==> src/rtl/link_framer_pkg.sv <==
// Shared constants for the link framer: word type codes, header/trailer field
// offsets and the CRC-8 parameters used when LINK_FRAMER_CRC_EN is defined.
package link_framer_pkg;

    localparam logic [1:0] TYPE_HDR = 2'b01;
    localparam logic [1:0] TYPE_DAT = 2'b10;
    localparam logic [1:0] TYPE_TRL = 2'b11;

    localparam int unsigned BX_W = 3;

    localparam int unsigned HDR_BX_LSB  = 0;
    localparam int unsigned HDR_SEQ_LSB = 3;

    // Trailer fields above the word count are placed relative to COUNT_W.
    localparam int unsigned TRL_CNT_LSB   = 0;
    localparam int unsigned TRL_TRUNC_OFS = 0;
    localparam int unsigned TRL_OVF_OFS   = 1;
    localparam int unsigned TRL_BX_OFS    = 2;
    localparam int unsigned TRL_CRC_OFS   = 5;

    localparam int unsigned    CRC_W    = 8;
    localparam logic [7:0]     CRC_POLY = 8'h07;
    localparam logic [7:0]     CRC_INIT = 8'hFF;

    typedef enum logic [0:0] {
        WIdle,
        WOpen
    } wr_state_e;

endpackage

==> src/rtl/link_fifo.sv <==
// Synchronous FIFO with a registered first-word-fall-through output stage.
// fill counts entries held in the storage array, not the word in the output register.
module link_fifo #(
    parameter int unsigned WIDTH = 56,
    parameter int unsigned DEPTH = 64
) (
    input  logic                     clk,
    input  logic                     reset,
    input  logic                     push,
    input  logic [WIDTH-1:0]         push_data,
    output logic [WIDTH-1:0]         out_data,
    output logic                     out_valid,
    input  logic                     out_ready,
    output logic [$clog2(DEPTH):0]   fill
);

    localparam int unsigned AW = $clog2(DEPTH);
    localparam logic [AW:0] Full = (AW+1)'(DEPTH);

    logic [WIDTH-1:0] mem_q [DEPTH];
    logic [AW-1:0]    wr_ptr_q, rd_ptr_q;
    logic [AW:0]      fill_q;
    logic [WIDTH-1:0] dout_q;
    logic             dvalid_q;

    logic pop, load, mem_rd, mem_wr, bypass;

    always_comb begin
        pop    = dvalid_q & out_ready;
        load   = ~dvalid_q | pop;
        mem_rd = load & (fill_q != '0);
        // An empty array lets a new word go straight to the output register.
        bypass = load & (fill_q == '0) & push;
        mem_wr = push & ~bypass & ((fill_q != Full) | mem_rd);
    end

    always_ff @(posedge clk) begin
        if (!reset) begin
            wr_ptr_q <= '0;
            rd_ptr_q <= '0;
            fill_q   <= '0;
            dout_q   <= '0;
            dvalid_q <= 1'b0;
        end else begin
            if (mem_wr) wr_ptr_q <= wr_ptr_q + AW'(1);
            if (mem_rd) rd_ptr_q <= rd_ptr_q + AW'(1);
            fill_q <= fill_q + (AW+1)'(mem_wr) - (AW+1)'(mem_rd);
            if (mem_rd) begin
                dout_q   <= mem_q[rd_ptr_q];
                dvalid_q <= 1'b1;
            end else if (bypass) begin
                dout_q   <= push_data;
                dvalid_q <= 1'b1;
            end else if (pop) begin
                dvalid_q <= 1'b0;
            end
        end
    end

    always_ff @(posedge clk) begin
        if (mem_wr) mem_q[wr_ptr_q] <= push_data;
    end

    assign out_data  = dout_q;
    assign out_valid = dvalid_q;
    assign fill      = fill_q;

endmodule

==> src/rtl/link_framer.sv <==
// Frames the merged memory stream into HDR/DAT/TRL link packets per bunch crossing.
// Define LINK_FRAMER_CRC_EN to append a CRC-8 of the DAT payloads to each trailer.
module link_framer
    import link_framer_pkg::*;
#(
    parameter int unsigned DATA_W     = 54,
    parameter int unsigned FIFO_DEPTH = 64,
    parameter int unsigned COUNT_W    = 8,
    parameter int unsigned SETUP_CYC  = 3
) (
    input  logic                          clk,
    input  logic                          reset,
    input  logic                          new_event,
    input  logic [2:0]                    BX,
    input  logic [DATA_W-1:0]             mem_dat_stream,
    input  logic                          valid,
    input  logic                          done,
    output logic [DATA_W+1:0]             link_dat,
    output logic                          link_valid,
    input  logic                          link_ready,
    output logic [$clog2(FIFO_DEPTH):0]   fifo_fill,
    output logic [15:0]                   drop_cnt
);

    localparam int unsigned AW    = $clog2(FIFO_DEPTH);
    localparam int unsigned TMR_W = (SETUP_CYC > 0) ? $clog2(SETUP_CYC + 1) : 1;
    // Two slots stay free so a trailer and the following header always fit.
    localparam logic [AW:0] DatLimit = (AW+1)'(FIFO_DEPTH - 2);

    wr_state_e          state_q;
    logic [COUNT_W-1:0] seq_q, cnt_q;
    logic [BX_W-1:0]    bx_q;
    logic               ovf_q, hdr_pend_q;
    logic [TMR_W-1:0]   timer_q;
    logic [15:0]        drop_q;

    logic               hdr_now, trl_now, trunc_now, dat_now, ovf_now, lost_now;
    logic [BX_W-1:0]    hdr_bx;
    logic [DATA_W-1:0]  hdr_pay, trl_pay;
    logic               push;
    logic [DATA_W+1:0]  push_data;

`ifdef LINK_FRAMER_CRC_EN
    logic [CRC_W-1:0] crc_q;

    function automatic logic [CRC_W-1:0] crc8_next(input logic [CRC_W-1:0] crc,
                                                   input logic [DATA_W-1:0] data);
        logic [CRC_W-1:0] c;
        c = crc;
        for (int i = DATA_W - 1; i >= 0; i--) begin
            if (c[CRC_W-1] ^ data[i]) c = {c[CRC_W-2:0], 1'b0} ^ CRC_POLY;
            else                      c = {c[CRC_W-2:0], 1'b0};
        end
        return c;
    endfunction
`endif

    always_comb begin
        hdr_now   = 1'b0;
        trl_now   = 1'b0;
        trunc_now = 1'b0;
        dat_now   = 1'b0;
        ovf_now   = 1'b0;
        lost_now  = 1'b0;
        hdr_bx    = BX;
        unique case (state_q)
            WIdle: hdr_now = new_event;
            WOpen: begin
                if (hdr_pend_q) begin
                    hdr_now  = 1'b1;
                    hdr_bx   = bx_q;
                    lost_now = valid;
                end else if (new_event) begin
                    trl_now   = 1'b1;
                    trunc_now = 1'b1;
                    lost_now  = valid;
                end else if (valid) begin
                    dat_now = (fifo_fill < DatLimit);
                    ovf_now = ~dat_now;
                end else if (done && timer_q == '0) begin
                    trl_now = 1'b1;
                end
            end
        endcase
    end

    always_comb begin
        hdr_pay = '0;
        hdr_pay[HDR_BX_LSB +: BX_W]     = hdr_bx;
        hdr_pay[HDR_SEQ_LSB +: COUNT_W] = seq_q;

        trl_pay = '0;
        trl_pay[TRL_CNT_LSB +: COUNT_W]       = cnt_q;
        trl_pay[COUNT_W + TRL_TRUNC_OFS]      = trunc_now;
        trl_pay[COUNT_W + TRL_OVF_OFS]        = ovf_q;
        trl_pay[COUNT_W + TRL_BX_OFS +: BX_W] = bx_q;
`ifdef LINK_FRAMER_CRC_EN
        trl_pay[COUNT_W + TRL_CRC_OFS +: CRC_W] = crc_q;
`endif

        push = hdr_now | trl_now | dat_now;
        if (hdr_now)      push_data = {TYPE_HDR, hdr_pay};
        else if (trl_now) push_data = {TYPE_TRL, trl_pay};
        else              push_data = {TYPE_DAT, mem_dat_stream};
    end

    always_ff @(posedge clk) begin
        if (!reset) begin
            state_q    <= WIdle;
            seq_q      <= '0;
            cnt_q      <= '0;
            bx_q       <= '0;
            ovf_q      <= 1'b0;
            hdr_pend_q <= 1'b0;
            timer_q    <= '0;
            drop_q     <= '0;
`ifdef LINK_FRAMER_CRC_EN
            crc_q      <= CRC_INIT;
`endif
        end else begin
            if ((ovf_now || lost_now) && drop_q != 16'hFFFF) drop_q <= drop_q + 16'd1;

            if (hdr_now) begin
                state_q    <= WOpen;
                seq_q      <= seq_q + COUNT_W'(1);
                bx_q       <= hdr_bx;
                cnt_q      <= '0;
                ovf_q      <= 1'b0;
                hdr_pend_q <= 1'b0;
                timer_q    <= TMR_W'(SETUP_CYC);
`ifdef LINK_FRAMER_CRC_EN
                crc_q      <= CRC_INIT;
`endif
            end else begin
                if (timer_q != '0) timer_q <= timer_q - TMR_W'(1);
                // A truncating trailer keeps the FSM open; the new header follows next cycle.
                if (trl_now && trunc_now) begin
                    hdr_pend_q <= 1'b1;
                    bx_q       <= BX;
                end else if (trl_now) begin
                    state_q <= WIdle;
                end
                if (dat_now) begin
                    if (cnt_q != '1) cnt_q <= cnt_q + COUNT_W'(1);
`ifdef LINK_FRAMER_CRC_EN
                    crc_q <= crc8_next(crc_q, mem_dat_stream);
`endif
                end
                if (ovf_now) ovf_q <= 1'b1;
            end
        end
    end

    link_fifo #(
        .WIDTH (DATA_W + 2),
        .DEPTH (FIFO_DEPTH)
    ) u_fifo (
        .clk       (clk),
        .reset     (reset),
        .push      (push),
        .push_data (push_data),
        .out_data  (link_dat),
        .out_valid (link_valid),
        .out_ready (link_ready),
        .fill      (fifo_fill)
    );

    assign drop_cnt = drop_q;

endmodule

==> config.mk <==
export PLATFORM = asap7
export DESIGN_NAME = link_framer
export DESIGN_NICKNAME = d
export VERILOG_FILES = /design/src/rtl/link_framer_pkg.sv /design/src/rtl/link_fifo.sv /design/src/rtl/link_framer.sv
export SDC_FILE = /design/constraint.sdc
export NUM_CORES = 2
export LEC_CHECK = 0
export ABC_AREA = 1
export BUFFER_PORTS_ARGS = -buffer_cell BUFx2_ASAP7_75t_R
export CAP_MARGIN = 10
export CORE_MARGIN = 1.2
export CORE_UTILIZATION = 49
export CORNER = WC
export CTS_CLUSTER_SIZE = 16
export DETAILED_ROUTE_END_ITERATION = 16
export PLACE_DENSITY_LB_ADDON = 0.3
export SYNTH_ARGS = -nofsm -noshare
export SYNTH_HDL_FRONTEND = slang
export SYNTH_SLANG_ARGS = --single-unit
==> constraint.sdc <==
# times in ps, capacitances in fF
create_clock -name clk -period 1230 [get_ports clk]
set_input_delay 246 -clock clk [delete_from_list [all_inputs] [get_ports clk]]
set_output_delay 246 -clock clk [all_outputs]
set_load 3 [all_outputs]
After elaboration in Yosys (flattened, before gate mapping). Memories as Yosys holds them, arrays and structs flattened. A register that Yosys moved wholly into a read port is not among the register bits. Index checks and enable logic that the tools add are counted. W data, S select, Z words.

Memories: 1. Input port bits: 63. Output and inout bits: 80. Memory bits (writable): 3584. Register bits: 116. Word-level logic and storage cells: 99.

Memory list: u_fifo.mem_q (depth 64, width 56, rd ports 1, clocked after memory_dff 1, write ports 1, RTL line link_fifo.sv:20) `logic [WIDTH-1:0] mem_q [DEPTH];`.

Bitwise gates (word level): 15. Equality and inequality tests: 4. Reductions and logical operators: 16. $add $sub $neg: 8. $lt $le $gt $ge: 1. Mux-type cells: 41.

Operators with widths (count): $mux W56 (3); $mux W55 (1); $mux W1 (28); $add A16 B1 Y16 const B (1); $add A8 B1 Y8 const B (2); $ne A16 B16 Y1 const B (1); $add A6 B1 Y6 const B (2); $mux W3 (4); $mux W6 (2); $reduce_bool A2 Y1 (5); $ne A8 B8 Y1 const B (1); $add A7 B1 Y7 (1); $logic_not A7 Y1 (1); $lt A7 B6 Y1 const B (1); $ne A7 B7 Y1 const B (1); $reduce_bool A7 Y1 (1); $sub A7 B1 Y7 (1); $and A1 B1 Y1 (6); $not A1 Y1 (5); $mux W2 (2); $or A1 B1 Y1 (4); $reduce_and A2 Y1 (2); $logic_and A1 B1 Y1 (3); $reduce_bool A3 Y1 (1); other kinds (6) (6).

Logic depth before layout (Yosys ltp).
Depth after elaboration: 15. Mapped depth: 17. Depth with buffers taken out: 15.

Cells and area by module. From an unflattened synthesis, not the netlist that was laid out.

Cell total of the unflattened synthesis: 20557. Area total of the unflattened synthesis: 2649.332 sq um.

By module, submodules not included: link_fifo (instances 1, area an instance 2606.073 sq um, sequential area each 1069.006 sq um, cells an instance 20177); link_framer (instances 1, area an instance 43.259 sq um, sequential area each 11.664 sq um, cells an instance 380).

Worst setup path after synthesis. OpenSTA, ideal clock, no wires.

Kind: input-to-reg. From: input port valid. To: register u_fifo.fill_q[6] (netlist: u_fifo.fill[6]). Buffers on the path: 2. Required time: 1200.1 ps. Stages: 15. Slack: 438.5 ps. Arrival time: 761.6 ps. Cells stage by stage: INVx1 > AND4x2 > NOR2x2 > NAND2x1 > NAND2x2 > BUFx6f > BUFx4f > NOR2x1 > FAx1 > INVx1 > AND3x1 > AND4x1 > INVx1 > AO21x1 > AOI21x1.

Cells in the longest elaborated chain, start to end: 12. Elaborated cells between the ends (all ways): 16.

RTL lines: start: declaration (RTL line link_framer.sv:16) `input logic valid,`; $mux W1 (RTL line link_framer.sv:77) `end else if (valid) begin`; $mux W1 (RTL line link_framer.sv:73) `end else if (new_event) begin`; $mux W1 (RTL line link_framer.sv:69) `if (hdr_pend_q) begin`; $mux W1 (RTL line link_framer.sv:66) `unique case (state_q)`; $or A1 B1 Y1 (RTL line link_framer.sv:101) `push = hdr_now | trl_now | dat_now;`; $or A1 B1 Y1 * (RTL line link_framer.sv:101); $and A1 B1 Y1 (RTL line link_fifo.sv:33) `bypass = load & (fill_q == '0) & push;`; $not A1 Y1 (RTL line link_fifo.sv:34) `mem_wr = push & ~bypass & ((fill_q != Full) | mem_rd);`; $and A1 B1 Y1 * (2 in series) (RTL line link_fifo.sv:34); $add A7 B1 Y7 * (RTL line link_fifo.sv:47) `fill_q <= fill_q + (AW+1)'(mem_wr) - (AW+1)'(mem_rd);`; $sub A7 B1 Y7 * (RTL line link_fifo.sv:47); end signal: assignment (RTL line link_fifo.sv:47); end: declaration (RTL line link_fifo.sv:22) `logic [AW:0] fill_q;`.

Mark *: on every way between the ends. The rest lies on a longest branch, timed or not. A chain may end at the register's enable or synchronous reset.

==> impl_metrics.toml <==
[sta]
worst_pin_slew_ps = 306
slew-limit-headroom_pct = 4.50
finalCriticalPeriod_ps = 930
setup_viol = 0
period_share_pct = 75.6
fin_tns_setup_ps = 0
finalClockSkew_ps = 19.5
hold-worst-slack_ps = 77.4
setup_slack_ps = 300
drv_slew = 0
rsz0062_at_grt = "false"
hold_viol = 0
fmax_mhz = 1080

[placement]
dp.final_hpwl_um = 46300
place.gp.congestion = 0.588
io_buffers = 142
post_dp_cell_area_um2 = 2720
post-place-ws_ps = 265

[routing]
drc = 0
m3_length_um = 37100
ant_nets = 0
routedWlPerCell_um = 3.41
viasPerCell = 8.81
dr_total_vias = 193940
wl_m2_um = 27100
drt_iter0_drc = 3056
first_pass_iters = 7
finalWirelength_um = 75000
route.m4.wl_um = 9250

[finish]
fin_nets = 21067
antenna-diode-count = 0
syn2layout_area_growth_pct = 2.55
stdcell_area_um2 = 2840
drive_gt1_share_pct = 14.9

[clock_network]
cts_buffer_depth = 4
cts_resized = 0
cts_max_level = 5
cts_made_buffers = 270
post_cts.repair.setup_buffers = 0
root_buffer = "BUFx16f"
cts_tree = "done"
cts.clk_slew.worst_paths_ps = 19
clock-sinks = 3706
cts-hold-fix-buffers = 0
clock_latency_ps = 184

[synthesis]
ys_warn_count = 1
synth_top_area_cell = "DFFHQNx1"
synth_top_cell_area_share_pct = 39.0
synth-seq-area-share_pct = 39.0
ys_seq_elements = 3706
syn_area_per_cell_um2 = 0.126
netlist_area_um2 = 2770
async_flop_share_pct = 0
synth_ff_type = "DFFHQNx1"
synth_nets = 22014
syn_inst = 21950
synth_cell_type_count = 38
synth_area_leaders = "DFFHQNx1, OAI21x1, NOR2x1"

[power]
p_per_area_nw_per_um2 = 3200
power_frac_clock_pct = 31.0
p_sw_mw = 3.08
combPwrFrac_pct = 32.7
power_frac_seq_pct = 36.3
totalPowerFinal_mw = 9.09
p_int_mw = 5.97
peakVddDrop_mv = 1.87
p_sw_share_pct = 33.9
p_leak_nw = 35100

[worst_setup_path]
critPathLaunchType = "flip-flop"
crit_type = "reg -> reg"
cp.required_ps = 1395
arrival_ps = 1095
reg2reg_to = "u_fifo.out_data[5]"
rrSetupSlack_ps = 300
cp-end-kind = "flip-flop"
cp_cell_sequence = "INVx4 > BUFx6f > BUFx2 > OA21x2 > AOI21x1 > NAND2x1 > AOI21x1 > NOR3x1 > OAI21x1 > OAI21x1 > AOI21x1"
r2r_cells = 11
critPathMostFrequentCell = "AOI21x1"
crit_path_max_fanout = 82
slowest_stage = "DFFHQNx3"
cp_slowest_stage_delay_ps = 186
crit_family = "buffers and inverters"
path_buf_inv = 3

[floorplan]
initial_utilization_pct = 49.3
die_x_um = 77.6
ios = 143
core-area_um2 = 5620
die_h_um = 77.6
die-area_um2 = 6020
placementRows = 277

[global_routing]
grt_pass1_wl_um = 106000
grt_pass1_vias = 162862
overflow = 0
grt_max_degree = 83
gr-usage-all-layers_pct = 14.4

[min_path]
min_path_type = "reg -> reg"
whs_path_depth = 1
min_to = "u_fifo.mem_q[2][41]"
min-delay-start = "u_fifo.mem_q[2][41]"

[run]
drv_cap = 0

[outcome]
outcome = "complete, no violations"
## how the worst max path moves through the flow
stage                                      end  cells after the start
after floorplan                 u_fifo.fill[6]                     15
after global placement    u_fifo.mem_q[61][21]                     10
after detailed placement  u_fifo.mem_q[36][30]                      9
after CTS                   u_fifo.out_data[0]                     11
after global routing       u_fifo.out_data[47]                     11
final                       u_fifo.out_data[5]                     11
## metrics by stage
| stage | util (%) | std cells |
|---|---|---|
| after floorplan | - | 21950 |
| after global placement | 48.3 | 21693 |
| after detailed placement | 48.3 | 21697 |
| after CTS | 50.6 | 22009 |
| after global routing | 50.6 | 22015 |
| final | 50.6 | 22015 |
## sequential cells by signal, indices dropped and copies added (netlist names), named ones only
name              flops
u_fifo.out_valid      1
u_fifo.rd_ptr_q       6
u_fifo.fill           7
seq_q                 8
u_fifo.out_data      56
u_fifo.mem_q       3584
u_fifo.wr_ptr_q       6
drop_cnt             16
timer_q               2
state_q               1
bx_q                  3
hdr_pend_q            1
cnt_q                 8
ovf_q                 1
## layout make-up
class                           instances  area (um^2)
Clock buffer                          296          121
Multi-Input combinational cell      14024         1430
Timing Repair Buffer                  838         81.4
Tap cell                              972         28.3
Sequential cell                      3706         1080
Clock inverter                         16         3.75
Fill cell                           28573         2780
Inverter                             2163         96.0
## cells in the final DEF (no fill, tap or decap), types with 7 or more instances in the layout
| master | count |
|---|---|
| AND2x2 | 118 |
| AND3x1 | 36 |
| AO21x1 | 1756 |
| AOI211x1 | 340 |
| AOI21x1 | 1273 |
| AOI221x1 | 7 |
| AOI22x1 | 20 |
| BUFx16f | 38 |
| BUFx2 | 425 |
| BUFx24 | 250 |
| BUFx3 | 109 |
| BUFx5 | 190 |
| BUFx6f | 119 |
| DFFHQNx1 | 3700 |
| INVx1 | 2091 |
| INVx2 | 58 |
| INVx4 | 10 |
| INVx8 | 9 |
| NAND2x1 | 2147 |
| NAND2x2 | 8 |
| NOR2x1 | 2792 |
| NOR3x1 | 13 |
| OA21x2 | 1719 |
| OAI21x1 | 3612 |
| OAI22x1 | 22 |
| OR2x2 | 46 |
| OR3x1 | 83 |
| XOR2x2 | 7 |
## cells in the mapped netlist, types with 8 or more instances
cell	instances
DFFHQNx1	3706
OAI21x1	3612
NOR2x1	2792
NAND2x1	2147
INVx1	2144
AO21x1	1756
OA21x2	1719
BUFx2	1457
AOI21x1	1273
BUFx3	427
AOI211x1	340
AND2x2	118
OR3x1	85
BUFx6f	66
BUFx4	46
OR2x2	46
AND3x1	36
BUFx5	32
BUFx4f	29
OAI22x1	22
AOI22x1	20
INVx2	17
NOR3x1	13
NAND2x2	8
## kinds of logic after synthesis
logic type	after synthesis	share of synthesized area [%]
buffers and inverters	4220	9.38
adders and majority gates	1	0.00737
xor gates and xnor gates	9	0.0521
and+or+nand+nor	5257	16.7
AOI/OAI and AO/OA	8757	34.9
DFF	3706	39.0
## layer usage
metal | track usage, % | part of all wire (%) | vias to the layer above
M1 | - | - | 69086
M2 | 34.6 | 36 | 111217
M3 | 30.3 | 49 | 12666
M4 | 3.15 | 12 | 961
M5 | 1.86 | 2.0 | 8
M6 | 0 | 0.0067 | 2
M7 | 0 | 0 | -
## power groups by stage
stage          registers, mW  clock network (mW)  logic [mW]
2_1_floorplan           3.35                   0        2.52
3_3_place_gp            3.38                   0        2.93
3_5_place_dp            3.38                   0        2.94
4_1_cts                 3.30                2.81        2.95
5_1_grt                 3.31                2.90        3.09
6_report                3.30                2.81        2.97
No activity file was read; power rests on OpenSTA's default activity.
